### config.mk
export PLATFORM = asap7
export DESIGN_NAME = brick_hit_detector
export DESIGN_NICKNAME = d
export VERILOG_FILES = /design/src/rtl/brick_hit_detector.sv
export SDC_FILE = /design/constraint.sdc
export NUM_CORES = 1
export LEC_CHECK = 0
export BUFFER_PORTS_ARGS = -buffer_cell BUFx2_ASAP7_75t_R
export CAP_MARGIN = 20
export CORE_MARGIN = 1
export CORE_UTILIZATION = 35
export CORNER = WC
export DETAILED_ROUTE_END_ITERATION = 10
export GPL_ROUTABILITY_DRIVEN = 1
export GPL_TIMING_DRIVEN = 0
export PLACE_DENSITY_LB_ADDON = 0.12
export SETUP_SLACK_MARGIN = 20.0
export SLEW_MARGIN = 20
export SYNTH_ARGS = -nofsm -noshare
export SYNTH_HDL_FRONTEND = slang
export SYNTH_SLANG_ARGS = --single-unit
### constraint.sdc
# times in ps, capacitances in fF
create_clock -name clk -period 980 [get_ports clk]
set_clock_uncertainty 5 [all_clocks]
set_input_delay 49 -clock clk [delete_from_list [all_inputs] [get_ports clk]]
set_output_delay 49 -clock clk [all_outputs]
set_load 10 [all_outputs]
### src/rtl/brick_hit_detector.sv
// Per-frame ball/target collision scanner: walks all targets once per frame tick,
// records the lowest-index new hit, and commits it with a one-cycle bounce request.
module brick_hit_detector #(
  parameter int unsigned N_TGT = 25
) (
  input  logic             clk,
  input  logic             rst,
  input  logic             clear,
  input  logic             frame_tick,
  input  logic [9:0]       ball_x,
  input  logic [9:0]       ball_y,
  input  logic [9:0]       ball_size,
  input  logic [9:0]       tgt_x,
  input  logic [9:0]       tgt_y,
  input  logic [9:0]       tgt_w,
  input  logic [9:0]       tgt_h,
  output logic [4:0]       tgt_idx,
  output logic [N_TGT-1:0] collision_ball,
  output logic             hit_pulse,
  output logic [4:0]       hit_idx,
  output logic             bounce_x,
  output logic             bounce_y,
  output logic             scan_busy,
  output logic [4:0]       hit_count,
  output logic             all_cleared,
  output logic             overrun
);

  typedef enum logic [1:0] {StIdle, StScan, StDone} state_e;

  state_e     state_q;
  logic [9:0] cur_x_q, cur_y_q, prev_x_q, prev_y_q;
  logic       found_q, axis_x_q;
  logic [4:0] idx_q;

  logic [10:0] tx, ty, tx_end, ty_end, cx, cy, cx_end, cy_end, px, px_end;
  logic        skip, overlap, hit, take, axis_x;
  logic        found_n, axis_n, last;
  logic [4:0]  idx_n;

  always_comb begin
    tx      = {1'b0, tgt_x};
    ty      = {1'b0, tgt_y};
    tx_end  = {1'b0, tgt_x} + {1'b0, tgt_w};
    ty_end  = {1'b0, tgt_y} + {1'b0, tgt_h};
    cx      = {1'b0, cur_x_q};
    cy      = {1'b0, cur_y_q};
    cx_end  = {1'b0, cur_x_q} + {1'b0, ball_size};
    cy_end  = {1'b0, cur_y_q} + {1'b0, ball_size};
    px      = {1'b0, prev_x_q};
    px_end  = {1'b0, prev_x_q} + {1'b0, ball_size};
    skip    = (tgt_x == 10'd640) || collision_ball[tgt_idx];
    overlap = (cx < tx_end) && (cx_end > tx) && (cy < ty_end) && (cy_end > ty);
    hit     = (state_q == StScan) && !skip && overlap;
    // Ball was fully beside the target last frame: it came in through a vertical edge.
    axis_x  = (px_end <= tx) || (px >= tx_end);
    take    = hit && !found_q;
    found_n = found_q | hit;
    idx_n   = take ? tgt_idx : idx_q;
    axis_n  = take ? axis_x : axis_x_q;
    last    = (tgt_idx == 5'(N_TGT - 1));
  end

  always_ff @(posedge clk or negedge rst) begin
    if (!rst) begin
      state_q        <= StIdle;
      tgt_idx        <= '0;
      cur_x_q        <= '0;
      cur_y_q        <= '0;
      prev_x_q       <= '0;
      prev_y_q       <= '0;
      found_q        <= 1'b0;
      axis_x_q       <= 1'b0;
      idx_q          <= '0;
      collision_ball <= '0;
      hit_count      <= '0;
      hit_pulse      <= 1'b0;
      hit_idx        <= '0;
      bounce_x       <= 1'b0;
      bounce_y       <= 1'b0;
      scan_busy      <= 1'b0;
      all_cleared    <= 1'b0;
      overrun        <= 1'b0;
    end else if (clear) begin
      state_q        <= StIdle;
      tgt_idx        <= '0;
      cur_x_q        <= ball_x;
      cur_y_q        <= ball_y;
      prev_x_q       <= ball_x;
      prev_y_q       <= ball_y;
      found_q        <= 1'b0;
      collision_ball <= '0;
      hit_count      <= '0;
      hit_pulse      <= 1'b0;
      hit_idx        <= '0;
      bounce_x       <= 1'b0;
      bounce_y       <= 1'b0;
      scan_busy      <= 1'b0;
      all_cleared    <= 1'b0;
      overrun        <= 1'b0;
    end else begin
      hit_pulse <= 1'b0;
      hit_idx   <= '0;
      bounce_x  <= 1'b0;
      bounce_y  <= 1'b0;
      unique case (state_q)
        StIdle: begin
          if (frame_tick) begin
            prev_x_q  <= cur_x_q;
            prev_y_q  <= cur_y_q;
            cur_x_q   <= ball_x;
            cur_y_q   <= ball_y;
            found_q   <= 1'b0;
            tgt_idx   <= '0;
            scan_busy <= 1'b1;
            state_q   <= StScan;
          end
        end
        StScan: begin
          if (frame_tick) overrun <= 1'b1;
          found_q  <= found_n;
          idx_q    <= idx_n;
          axis_x_q <= axis_n;
          if (last) begin
            // Pulses go out in the DONE cycle, so they include the final target's result.
            tgt_idx   <= '0;
            scan_busy <= 1'b0;
            hit_pulse <= found_n;
            hit_idx   <= found_n ? idx_n : 5'd0;
            bounce_x  <= found_n & axis_n;
            bounce_y  <= found_n & ~axis_n;
            state_q   <= StDone;
          end else begin
            tgt_idx <= tgt_idx + 5'd1;
          end
        end
        StDone: begin
          if (frame_tick) overrun <= 1'b1;
          if (found_q) begin
            collision_ball[idx_q] <= 1'b1;
            hit_count             <= hit_count + 5'd1;
            all_cleared           <= (hit_count == 5'(N_TGT - 1));
          end
          state_q <= StIdle;
        end
        default: state_q <= StIdle;
      endcase
    end
  end

endmodule

# Yosys cells after proc, flatten, opt, wreduce, memory -nomap -nowiden

Index checks and enable logic that the tools add are counted.

Bits in read-only memories: 0
Latch bits: 0
Word-level logic and storage cells: 126
Memories: 0
Output and inout port bits: 46
Bits of input ports: 74
Memory bits (writable): 0
Register bits: 85

Div/mod/pow operators: 0
Add/sub/neg operators: 7
Multiply operators: 0
Shift-type cells: 0
Magnitude comparators: 9
Bitwise operators: 6
Reduce and logical (&&, ||, !) cells: 26
Multiplexer cells: 54
Eq/ne operators: 7

Operators with widths:

| operator                                                    | count |
|---|---|
| two-way mux 10 bit                                          | 9 |
| two-way mux 25 bit                                          | 3 |
| adder 10 x 10 -> 11 bit                                     | 5 |
| two-way mux 5 bit                                           | 11 |
| OR 25 bit                                                   | 1 |
| > comparator 11 x 10 -> 1 bit                               | 2 |
| less-than comparator 10 x 11 -> 1 bit                       | 2 |
| two-way mux 1 bit                                           | 22 |
| less-than comparator 5 x 6 -> 1 bit (second input constant) | 2 |
| AND reduction 2 bit                                         | 6 |
| >= comparator 10 x 11 -> 1 bit                              | 1 |
| <= comparator 11 x 10 -> 1 bit                              | 1 |
| adder 5 x 1 -> 5 bit (second input constant)                | 2 |
| == test 10 bit (second input constant)                      | 1 |
| == test 5 bit (second input constant)                       | 2 |
| case mux 5 bit (2 select lines)                             | 1 |
| nonzero test 2 bit                                          | 5 |
| logical AND 1 bit                                           | 7 |
| two-way mux 2 bit                                           | 3 |
| inequality test 3 bit (second input constant)               | 2 |
| binary-select mux 1 bit (select 5 bit)                      | 1 |
| demux 1 bit (select 5 bit)                                  | 1 |
| >= comparator 5 x 1 -> 1 bit (second input constant)        | 1 |
| case mux 1 bit (2 select lines)                             | 2 |
| 12 further kinds                                            | 16 |

# Logic depth before layout (Yosys ltp)

Gate-level depths: netlist of the first run.

Word-level depth: 13
Depth in mapped cells: 18
Mapped depth without buffers: 16

# Worst setup path before layout of the first run

Ideal clock, no wire load.

Kind: reg-to-reg
Start point: register cur_y_q[0]
End point: register idx_q[4]
Stages on the path, launching flop included: 18
Clock period less this slack: 967.5 ps
Path buffers: 1
Required time: 964.4 ps
Setup time: 10.6 ps
Slack: 12.5 ps
Arrival time: 951.9 ps
Path through: DFFASRHQNx1 -> INVx1 -> AND2x2 -> MAJx2 -> MAJx2 -> FAx1 -> FAx1 -> XNOR2x1 -> XNOR2x1 -> AO222x2 -> AO221x1 -> AO31x2 -> AO222x2 -> AO21x2 -> AO211x2 -> OR4x2 -> OA211x2 -> BUFx6f

Longest elaborated chain between the ends: 6
Elaborated cells between the ends (all ways): 8
Those cells by class: 1 x add/sub; 2 x order compare; 1 x mux; 4 x reduce/logical

RTL lines:

| what                                                                             | line   | text |
|---|---|---|
| start: declaration                                                               | 32     | `logic [9:0] cur_x_q, cur_y_q, prev_x_q, prev_y_q;` |
| start signal: assignment                                                         | 88     | `cur_y_q <= ball_y;` |
| start signal: assignment                                                         | 112    | `cur_y_q <= ball_y;` |
| adder 10 x 10 -> 11 bit or less-than comparator 10 x 11 -> 1 bit (tied branches) | 49, 53 |  |
| > comparator 11 x 10 -> 1 bit or logical AND 1 bit (tied branches)               | 53     | `overlap = (cx < tx_end) && (cx_end > tx) && (cy < ty_end) && (cy_end > ty);` |
| logical AND 1 bit (*)                                                            | 53     |  |
| logical AND 1 bit (*)                                                            | 54     | `hit = (state_q == StScan) && !skip && overlap;` |
| logical AND 1 bit (*)                                                            | 57     | `take = hit && !found_q;` |
| two-way mux 5 bit (*)                                                            | 59     | `idx_n = take ? tgt_idx : idx_q;` |
| end signal: assignment                                                           | 122    | `idx_q <= idx_n;` |
| end: declaration                                                                 | 34     | `logic [4:0] idx_q;` |

Mark *: on every way between the ends. The rest lies on a longest branch, timed or not.
A chain may end at the register's enable or synchronous reset.

# Worst setup path in the final report of the first run

Start point: register cur_y_q[0]
End point: register idx_q[2]

Same word-level chain as after synthesis.

==> run metrics, run 1 <==
Static Leak=1520 nW; DRT iter0 DRCs=236; r2r worst-path depth=18; Clk pwr share=0.160; Initial Util=0.357; final setup fails=0; first-pass GRT wire length=4770 um; post-route insts no fill=1352; Critical Path Max Stage Delay=99 ps; f_max=1070 MHz; reg-to-reg slack, setup=47 ps; Most used DFF post-synth=DFFASRHQNx1; antenna cells=0; Switching Power=0.122 mW; Die Y=20.9 um; clock-pin slew on the worst setup and hold paths=42 ps; Post-Synthesis Cells=958; post-synth cell types=52; status=completed; RR Endpoint=idx_q[2]; fin nets=1295; CP max stage cell=DFFASRHQNx1; vias in the first global route=8839; WL final=3120 um; Comb pwr share=0.609; TritonCTS clock tree=built; sequential-to-total area share from yosys stat=0.257; Post-DP HPWL=2490 um; CP Cell Sequence=INVx1 > AND2x2 > MAJx2 > MAJx2 > FAx1 > FAx1 > BUFx3 > NOR2x1 > AO221x1 > OA211x2 > OA22x2 > XNOR2x1 > AO222x2 > AO21x2 > AO211x2 > OR4x2 > OA211x2 > BUFx6f; Int Pwr=0.168 mW; Routed Antenna Nets=0; core area=351 um^2; Async S/R FF share, synth=1.00; Reg2Reg Launch Point=cur_y_q[0]; Via density=7.14; Pre-antenna DRT Iters=4; RSZ-0062 raised after global routing=true; Num CTS Buffers=9; fin crit share=0.952; synthesized area=125 um^2; IO buf count=103; Critical Path RT=1073 ps; Min Clock Period, post-route=933 ps; Slew @ Worst Pin=159 ps; Core Util, Final=0.418; cell area power density=1990 nW/um^2; wire length per cell=2.31 um; Die Area=438 um^2; CTS Sinks=85; Hold Fails Final Rpt=0; post-synthesis register bit count=85; CP startpoint=cur_y_q[0]; GP Congestion=0.549; CP Launch Type=register; share of cells above drive strength 1=0.465; relative slew slack=0.504; Skew-Pair Late Insertion Delay=100 ps; residual DRC count=0; WP buf/inv=3; Total GRT Usage=0.0859; part of the power in registers=0.231; grt total ovfl=0; Worst Min Path Start=ball_x[8]; Hold/Removal Path Class=input port to register; dpl cells=1285; maximum vdd drop=0.000688 V; Ys Warns=1; Worst setup EP type=register; syn_area_per_cell=0.131 um^2; H-tree depth=3; Slew Limit Fails=0; CP arrival=1026 ps; critical path type=register to register; hold endpoint=cur_x_q[8]; cell family with most CP delay=compound AO/OA/AOI/OAI gates; Rows=69; worst-case clock buffer depth=2; pin count of the biggest net entering global routing=38; io pins=120; CTS root buf=BUFx4; cell count of the worst hold path=3; Sw Ratio=0.418; vias after detailed routing=9660; Die W=20.9 um; Max Fanout on Critical Path=6; Area growth syn-to-layout=17.1%; Max-Cap Viols=0
-- synth_stat cells (all sizes together), types with 11 or more instances --
cell	instances	area share
INV	111	0.039
DFFASRHQN	85	0.26
NAND2	75	0.052
AO21	60	0.042
BUF	57	0.041
AND2	56	0.039
OA211	49	0.046
XNOR2	47	0.061
OA21	41	0.033
OR3	35	0.024
XOR2	35	0.045
NOR2	34	0.024
MAJ	31	0.032
OR2	27	0.019
AND3	23	0.016
AO22	20	0.021
AOI21	17	0.016
AO221	15	0.017
OR4	15	0.013
AND4	14	0.012
OAI21	14	0.013
FA	11	0.018
-- how the worst max path moves through the flow --
stage / cells after the start / to / slack, ps
global route: 18 / idx_q[2] / 17
CTS: 18 / idx_q[2] / 34
detailed placement: 17 / bounce_y / -46
finish: 18 / idx_q[2] / 47
global placement: 17 / bounce_y / -44
floorplan: 17 / idx_q[4] / 22
-- power groups by stage --
stage	clock, mW	sequential (mW)	combinational (mW)
floorplan	0	0.0680	0.149
global placement	0	0.0696	0.172
detailed placement	0	0.0695	0.173
CTS	0.0477	0.0675	0.177
global route	0.0500	0.0680	0.186
finish	0.0465	0.0675	0.178
-- cell families after synthesis --
group / Yosys count / synth area share
DFF: 85 / 0.257
buffers and inverters: 168 / 0.0799
and+or+nand+nor: 291 / 0.214
other: 1 / 0.000349
xor gates and xnor gates: 82 / 0.106
adders and majority gates: 42 / 0.0504
AOI/OAI and AO/OA: 289 / 0.292
-- placed cells by master (no fill, tap or decap), drive strengths merged, types with 8 or more instances in the layout --
master / netlist / routed
AOI211: 8 / 8
OA21: 41 / 41
AO31: 9 / 9
OR3: 35 / 35
TIEHI: 1 / 85
DFFASRHQN: 85 / 85
AOI21: 17 / 17
AO21: 60 / 60
AND3: 23 / 23
XNOR2: 47 / 47
FA: 11 / 11
OR2: 27 / 27
NAND2: 75 / 75
AOI22: 9 / 9
AO22: 20 / 20
OA22: 9 / 9
OR4: 15 / 15
NOR2: 34 / 34
AND2: 56 / 56
AO221: 15 / 15
XOR2: 35 / 35
MAJ: 31 / 31
OA211: 49 / 49
BUF: 57 / 224
AO32: 8 / 8
OAI21: 14 / 14
AND4: 14 / 14
INV: 111 / 115
-- final cells by class --
cell class | instances | area [um^2]
clock inverter | 5 | 0.642
fill | 1944 | 204
inverter | 111 | 4.91
tap | 138 | 4.02
clock buffer | 10 | 0.991
buffer | 57 | 5.10
timing repair buffer | 157 | 12.1
multi-input combinational | 704 | 83.0
tie | 85 | 3.72
sequential | 85 | 32.2
-- worst register-to-register path: cells and delay by family, from the launching register on --
kind,cells,stage delay (ps)
AO/OA/AOI/OAI,7,366
XOR/XNOR,1,34
adder cells (fa/ha/maj),4,190
buffers and inverters,3,106
flip-flops,1,99
AND/OR/NAND/NOR,3,133
-- state kept, by name, indices dropped and copies added (netlist names) --
name	cells
found_q	1
overrun	1
idx_q	5
all_cleared	1
bounce_x	1
scan_busy	1
state_q	2
prev_x_q	10
hit_idx	5
axis_x_q	1
cur_y_q	10
hit_count	5
collision_ball	25
bounce_y	1
hit_pulse	1
tgt_idx	5
cur_x_q	10
-- per-stage QoR --
stage	power, mW	hold WS [ps]	setup WS, ps	area, um^2	setup TNS (ps)
after floorplan	0.217	15.8	22.3	129	0
after global placement	0.241	80.2	-44.0	141	-333
after detailed placement	0.243	52.4	-45.5	141	-375
after CTS	0.293	0.245	33.6	146	0
after global routing	0.304	1.45	17.4	147	0
final	0.291	8.16	47.1	147	0
-- layer usage --
| metal | global-route usage | wire length (um) | part of all wire | up-vias |
|---|---|---|---|---|
| M1 | - | - | - | 3758 |
| M2 | 0.199 | 1280 | 0.41 | 5458 |
| M3 | 0.182 | 1580 | 0.51 | 382 |
| M4 | 0.0214 | 202 | 0.065 | 62 |
| M5 | 0.0137 | 56 | 0.018 | 0 |
| M6 | 0 | 0 | 0 | 0 |
| M7 | 0 | 0 | 0 | - |
-- repair_timing --
| action | 4_1_cts | 5_1_grt |
|---|---|---|
| pin swaps | 5 | 9 |
| endpoints found under the hold margin | 114 | 2 |
| hold buffers | 41 | 2 |
| setup buffers | 6 | 3 |
| setup endpoints to repair | 13 | 5 |
| gates resized for setup | 1 | 1 |
Power figures use the tool's default switching activity.
==> run 2: changes to the inputs <==
--- a/config.mk
+++ b/config.mk
@@ -5,6 +5,7 @@
 export SDC_FILE = /design/constraint.sdc
 export NUM_CORES = 1
 export LEC_CHECK = 0
+export ABC_AREA = 1
 export BUFFER_PORTS_ARGS = -buffer_cell BUFx2_ASAP7_75t_R
 export CAP_MARGIN = 20
 export CORE_MARGIN = 1
==> run 2 against run 1 <==
Against the previous run: critical path depth up 2; die area up 15%; synthesized cell count grew 34%; utilization down 1.3 points; sequential share of layout area shrank 2.7 points; count of clock-buffer cells in the layout up 1; largest power group unchanged.
==> run metrics, run 2 <==
status=completed (unchanged); Most used DFF post-synth=DFFASRHQNx1 (unchanged); io pins=120 (unchanged); syn_area_per_cell=0.114 um^2 (was 0.131 um^2); multi-input logic area=98.3 um^2 (was 83.0 um^2); most frequent cells in the layout=INVx1 (210), NOR2x1 (182), BUFx2 (181) (was BUFx2 (193), INVx1 (108), DFFASRHQNx1 (85), TIEHIx1 (85), NAND2x1 (75)); TritonCTS clock tree=built (unchanged); Int Pwr=0.165 mW (was 0.168 mW); RSZ-0062 raised after global routing=false (was true); grt total ovfl=0 (unchanged); f_max=1130 MHz (was 1070 MHz); fin crit share=0.905 (was 0.952); Critical Path RT=1048 ps (was 1073 ps); pin count of the biggest net entering global routing=37 (was 38); M4 usage=0.0216 (was 0.0214); synthesized area=146 um^2 (was 125 um^2); vias in the first global route=10195 (was 8839); post-CTS setup buffer count=0 (was 6); register area=32.2 um^2 (unchanged); CP Launch Type=register (unchanged); clock-pin slew on the worst setup and hold paths=41 ps (was 42 ps); placement-stage cell area=162 um^2 (was 141 um^2); Post-DP HPWL=2920 um (was 2490 um); commonest non-fill, non-tap cell in the layout=INVx1 (was BUFx2); Slew Limit Fails=0 (unchanged); IO buf count=107 (was 103); top-count cell post-synth=INVx1 (unchanged); sequential-to-total area share from yosys stat=0.221 (was 0.257); Async S/R FF share, synth=1.00 (unchanged); Yosys top cell by area=DFFASRHQNx1 (unchanged); GP Congestion=0.567 (was 0.549); Slew @ Worst Pin=147 ps (was 159 ps); Clk pwr share=0.150 (was 0.160); Min Clock Period, post-route=887 ps (was 933 ps); final setup fails=0 (unchanged); Area growth syn-to-layout=14.7% (was 17.1%); Ys Warns=1 (unchanged); Design Area, Final=167 um^2 (was 147 um^2); Max Fanout on Critical Path=6 (unchanged); WL final=3470 um (was 3120 um); H-tree depth=3 (unchanged); Total GRT Usage=0.0857 (was 0.0859); Synth top area share=0.221 (was 0.257); antenna cells=0 (unchanged); part of the power in registers=0.207 (was 0.231); Static Leak=1650 nW (was 1520 nW); Hold Fails Final Rpt=0 (unchanged); Via density=6.55 (was 7.14); Pre-antenna DRT Iters=4 (unchanged); Hold/Removal Path Class=input port to async pin (was input port to register); core area=412 um^2 (was 351 um^2); wire length per cell=2.06 um (was 2.31 um); Die Area=502 um^2 (was 438 um^2); Sw Ratio=0.497 (was 0.418); share of cells above drive strength 1=0.268 (was 0.465); Rows=75 (was 69); top cells by area, synth=DFFASRHQNx1 (22%), NOR2x1 (11%), OAI21x1 (9.7%) (was DFFASRHQNx1 (26%), XNOR2x2 (5.4%), NAND2x1 (5.2%)); Largest register FFs=25 (unchanged); Num CTS Buffers=9 (unchanged); Die Y=22.4 um (was 20.9 um); Post-Synthesis Cells=1280 (was 958); maximum vdd drop=0.000760 V (was 0.000688 V); M2 Use GR=0.216 (was 0.199); Initial Util=0.353 (was 0.357); post-synth cell types=42 (was 52); Comb pwr share=0.643 (was 0.609); M3 Usage GRT=0.165 (was 0.182); Routed Antenna Nets=0 (unchanged); cell area power density=1980 nW/um^2 (was 1990 nW/um^2); most instantiated cells after synthesis=INVx1 (210), NOR2x1 (182), NAND2x1 (153), OAI21x1 (121), AOI21x1 (97) (was INVx1 (108), DFFASRHQNx1 (85), NAND2x1 (75), AO21x1 (59), AND2x2 (56)); Switching Power=0.164 mW (was 0.122 mW); Max-Cap Viols=0 (unchanged); relative slew slack=0.541 (was 0.504); DRT iter0 DRCs=166 (was 236); fin nets=1614 (was 1295); residual DRC count=0 (unchanged); post-synthesis register bit count=85 (unchanged); CP arrival=954 ps (was 1026 ps); vias after detailed routing=11023 (was 9660); critical path type=register to register (unchanged); first-pass GRT wire length=5420 um (was 4770 um); CTS Sinks=85 (unchanged); layer with the highest usage=M2 (unchanged); CTS root buf=BUFx4 (unchanged); setup TNS=0 ps (unchanged); Die W=22.4 um (was 20.9 um); # fillers=2261 (was 1944); Worst setup EP type=register (unchanged); worst-case clock buffer depth=2 (unchanged); Skew-Pair Late Insertion Delay=101 ps (was 100 ps); Reg with most FFs=collision_ball (unchanged)
-- run 2: power by group through the flow --
stage               Combinational (mW)  Sequential, mW  Clock (mW)
floorplan                        0.181          0.0691           0
global placement                 0.209          0.0700           0
detailed placement               0.211          0.0700           0
CTS                              0.214          0.0683      0.0512
global route                     0.226          0.0687      0.0538
finish                           0.212          0.0683      0.0495
-- run 2: final timing paths --
check	start	to	slack, ps	cells after the start
hold reg to reg	overrun	overrun	80	1
min in group clk	ball_y[3]	cur_y_q[3]	18	4
setup reg to reg	cur_y_q[0]	bounce_y	93	20
max in group asynchronous	rst	collision_ball[0]	903	4
setup / recovery	cur_y_q[0]	bounce_y	93	20
hold / removal	rst	collision_ball[3]	10	4
-- run 2: per-layer routing --
metal	wire [um]	vias to the layer above
M7	0	-
M6	0	0
M5	77	0
M4	229	87
M3	1620	424
M2	1550	6085
M1	-	4427
-- run 2: area by class of cell --
| type | count | area share |
|---|---|---|
| clock inverter | 4 | 0.00236 |
| tap | 150 | 0.0262 |
| buffer | 51 | 0.0292 |
| clock buffer | 11 | 0.00716 |
| inverter | 225 | 0.0608 |
| multi-input combinational | 918 | 0.589 |
| timing repair buffer | 154 | 0.0705 |
| tie | 85 | 0.0223 |
| sequential | 85 | 0.193 |
-- run 2: kinds of logic (layout without fill, tap and decap cells) --
| logic type | count (synthesis) | in the layout | share of synthesized area |
|---|---|---|---|
| simple gates | 494 | 494 | 0.325 |
| compound gates | 339 | 339 | 0.256 |
| buf+inv | 276 | 445 | 0.103 |
| flops | 85 | 85 | 0.221 |
| xor+xnor | 64 | 64 | 0.0705 |
| fa+ha+maj | 21 | 21 | 0.0244 |
| other cells | 1 | 85 | 0.000300 |
-- run 2: worst max-delay path: stages (launching register included) --
cell and delay [ps]:
DFFASRHQNx1 113, INVx1 26, NAND2x1 42, OA21x2 45, OAI22x1 22, FAx1 59
FAx1 103, INVx1 30, NAND2x1 26, OA21x2 35, AND3x1 45, AND3x1 44
AOI21x1 17, AOI21x1 22, OAI21x1 19, AOI21x1 26, NOR3x1 34, NAND2x2 41
OAI21x1 24, NAND2x1 42, AND2x4 38
-- run 2: what timing repair did --
item	in CTS	in global routing
endpoints found under the hold margin	116	0
hold buffers	45	0
gates resized for setup	0	0
-- run 2: metrics by stage --
step	instances	power, mW	utilization	worst slack (ps)	hold WS, ps
2_1_floorplan	1364	0.250	-	167	15.8
3_3_place_gp	1621	0.279	0.392	97.6	80.4
3_5_place_dp	1623	0.281	0.393	90.1	52.8
4_1_cts	1683	0.333	0.405	82.4	7.04
5_1_grt	1683	0.348	0.405	45.8	1.88
6_report	1683	0.330	0.405	93.3	9.68
==> run 3: changes to the inputs <==
--- a/config.mk
+++ b/config.mk
@@ -11,6 +11,7 @@
 export CORE_MARGIN = 1
 export CORE_UTILIZATION = 35
 export CORNER = WC
+export CTS_BUF_LIST = BUFx8_ASAP7_75t_R
 export DETAILED_ROUTE_END_ITERATION = 10
 export GPL_ROUTABILITY_DRIVEN = 1
 export GPL_TIMING_DRIVEN = 0
==> run 3 against run 2 <==
Against the previous run: flip-flop and latch count unchanged; global-route usage about the same; maximum frequency up 0.41%; clock power up 18%; non-clock buffer count down 22; design area down 0.67%; power up 2.4%.
==> run metrics, run 3 (synthesis gave the netlist of run 2 again) <==
vias in the first global route=10102 (was 10195); Critical Path Max Stage Delay=108 ps (was 113 ps); Via density=6.56 (was 6.55); Min Clock Period, post-route=883 ps (was 887 ps); share of cells above drive strength 1=0.257 (was 0.268); wire length per cell=2.08 um (was 2.06 um); setup TNS=0 ps (unchanged); post-CTS setup buffer count=0 (unchanged); vias after detailed routing=10898 (was 11023); f_max=1130 MHz (about the same); Initial Util=0.353 (unchanged); Routed Antenna Nets=0 (unchanged); Skew-Pair Late Insertion Delay=82 ps (was 101 ps); Num CTS Buffers=9 (unchanged); H-tree depth=3 (unchanged); Int Pwr=0.172 mW (was 0.165 mW); RSZ-0062 raised after global routing=false (unchanged); Slew @ Worst Pin=148 ps (was 147 ps); first-pass GRT wire length=5390 um (was 5420 um); worst-case clock buffer depth=2 (unchanged); part of the power in registers=0.203 (was 0.207); most frequent cells in the layout=INVx1 (211), NOR2x1 (182), BUFx2 (158) (was INVx1 (210), NOR2x1 (182), BUFx2 (181)); clock-pin slew on the worst setup and hold paths=27 ps (was 41 ps); Pre-antenna DRT Iters=4 (unchanged); GP Congestion=0.567 (unchanged); cell area power density=2040 nW/um^2 (was 1980 nW/um^2); CP Launch Type=register (unchanged); Max-Cap Viols=0 (unchanged); critical path type=register to register (unchanged); M3 routed WL=1610 um (was 1620 um); CP Cell Sequence=INVx1 > NAND2x1 > OA21x2 > OAI22x1 > FAx1 > FAx1 > INVx1 > NAND2x1 > OA21x2 > AND3x1 > AND3x1 > AOI21x1 > AOI21x1 > OAI21x1 > AOI21x1 > NOR3x1 > NAND2x2 > OAI21x1 > NAND2x1 > AND2x4 (unchanged); io pins=120 (unchanged); top sig layer=M5 (unchanged); Area growth syn-to-layout=13.9% (was 14.7%); WL final=3460 um (was 3470 um); final hold slack=11.0 ps (was 9.68 ps); relative slew slack=0.539 (was 0.541); Clk pwr share=0.173 (was 0.150); Post-DP HPWL=2920 um (unchanged); Total GRT Usage=0.0854 (was 0.0857); Static Leak=1640 nW (was 1650 nW); Detail Route M4 WL=216 um (was 229 um); post-CTS sizing=0 (unchanged); maximum vdd drop=0.000684 V (was 0.000760 V); CP max stage cell=DFFASRHQNx1 (unchanged); Sw Ratio=0.487 (was 0.497); Switching Power=0.165 mW (was 0.164 mW); Die W=22.4 um (unchanged); Largest register FFs=25 (unchanged); Reg with most FFs=collision_ball (unchanged); M2 wire length=1550 um (about the same); CTS root buf=BUFx8 (was BUFx4); TritonCTS clock tree=built (unchanged); IO buf count=107 (unchanged); fin nets=1592 (was 1614); Die Y=22.4 um (unchanged); CTS Sinks=85 (unchanged); Worst setup EP type=register (unchanged); Max Fanout on Critical Path=6 (unchanged); Die Area=502 um^2 (unchanged); DRT iter0 DRCs=152 (was 166); residual DRC count=0 (unchanged); core area=412 um^2 (unchanged); CP arrival=930 ps (was 954 ps); antenna cells=0 (unchanged); Rows=75 (unchanged); cts hold-fix bufs=23 (was 45); Comb pwr share=0.624 (was 0.643); grt total ovfl=0 (unchanged); Hold/Removal Path Class=input port to async pin (unchanged); commonest non-fill, non-tap cell in the layout=INVx1 (unchanged); Hold Fails Final Rpt=0 (unchanged); pin count of the biggest net entering global routing=37 (unchanged); status=completed (unchanged); Core Util, Final=0.402 (was 0.405); Critical Path RT=1027 ps (was 1048 ps); Slew Limit Fails=0 (unchanged); fin crit share=0.901 (was 0.905); final setup fails=0 (unchanged)
==> run 3: changes by cell type in the layout (fill, tap and decap cells not counted) <==
cell    delta
BUFx10     -1
BUFx8      +9
BUFx2     -23
BUFx4      -9
INVx2      +1
INVx1      +1
==> run 3: layer usage <==
layer | global-route usage | vias to the layer above
M6 | 0 | 0
M7 | 0 | -
M5 | 0.0168 | 0
M1 | - | 4383
M4 | 0.0217 | 86
M2 | 0.215 | 6046
M3 | 0.163 | 383
==> run 3: power groups by stage <==
stage | combinational (mW) | clock [mW] | sequential, mW
2_1_floorplan | 0.181 | 0 | 0.0691
4_1_cts | 0.213 | 0.0600 | 0.0687
6_report | 0.211 | 0.0584 | 0.0687
5_1_grt | 0.224 | 0.0626 | 0.0691
3_3_place_gp | 0.209 | 0 | 0.0700
3_5_place_dp | 0.211 | 0 | 0.0700
==> run 3: critical path, delay by kind of cell (launching register included) <==
kind,cells,cell delay (ps)
AOI/OAI and AO/OA,8,209
adders and majority gates,2,162
buffers and inverters,2,56
DFF,1,108
and+or+nand+nor,8,310
==> run 3: cell type report <==
class | count | area (um^2)
clock inverter | 6 | 0.496
fill | 2252 | 246
inverter | 225 | 10.1
buffer | 51 | 4.87
timing repair buffer | 132 | 10.2
multi-input combinational | 918 | 98.3
tie | 85 | 3.72
sequential | 85 | 32.2
clock buffer | 9 | 1.57
tap | 150 | 4.37
==> run 3: path summary, 6_finish.rpt <==
check                      cells past startpoint  slack (ps)       start                end
hold / removal                                 3          11         rst  collision_ball[3]
min in group clk                               3          17   ball_y[3]         cur_y_q[3]
max in group asynchronous                      3         906         rst  collision_ball[0]
setup reg to reg                              20          97  cur_y_q[0]           bounce_y
setup / recovery                              20          97  cur_y_q[0]           bounce_y
hold reg to reg                                1          80     overrun            overrun
==> run 3: through the flow <==
step           area (um^2)  instances  power (mW)  setup WS [ps]
6_report               166       1661       0.338           97.0
5_1_grt                166       1661       0.356           49.3
4_1_cts                166       1661       0.341           84.3
3_5_place_dp           162       1623       0.281           90.1
3_3_place_gp           161       1621       0.279           97.6
2_1_floorplan          149       1364       0.250            167
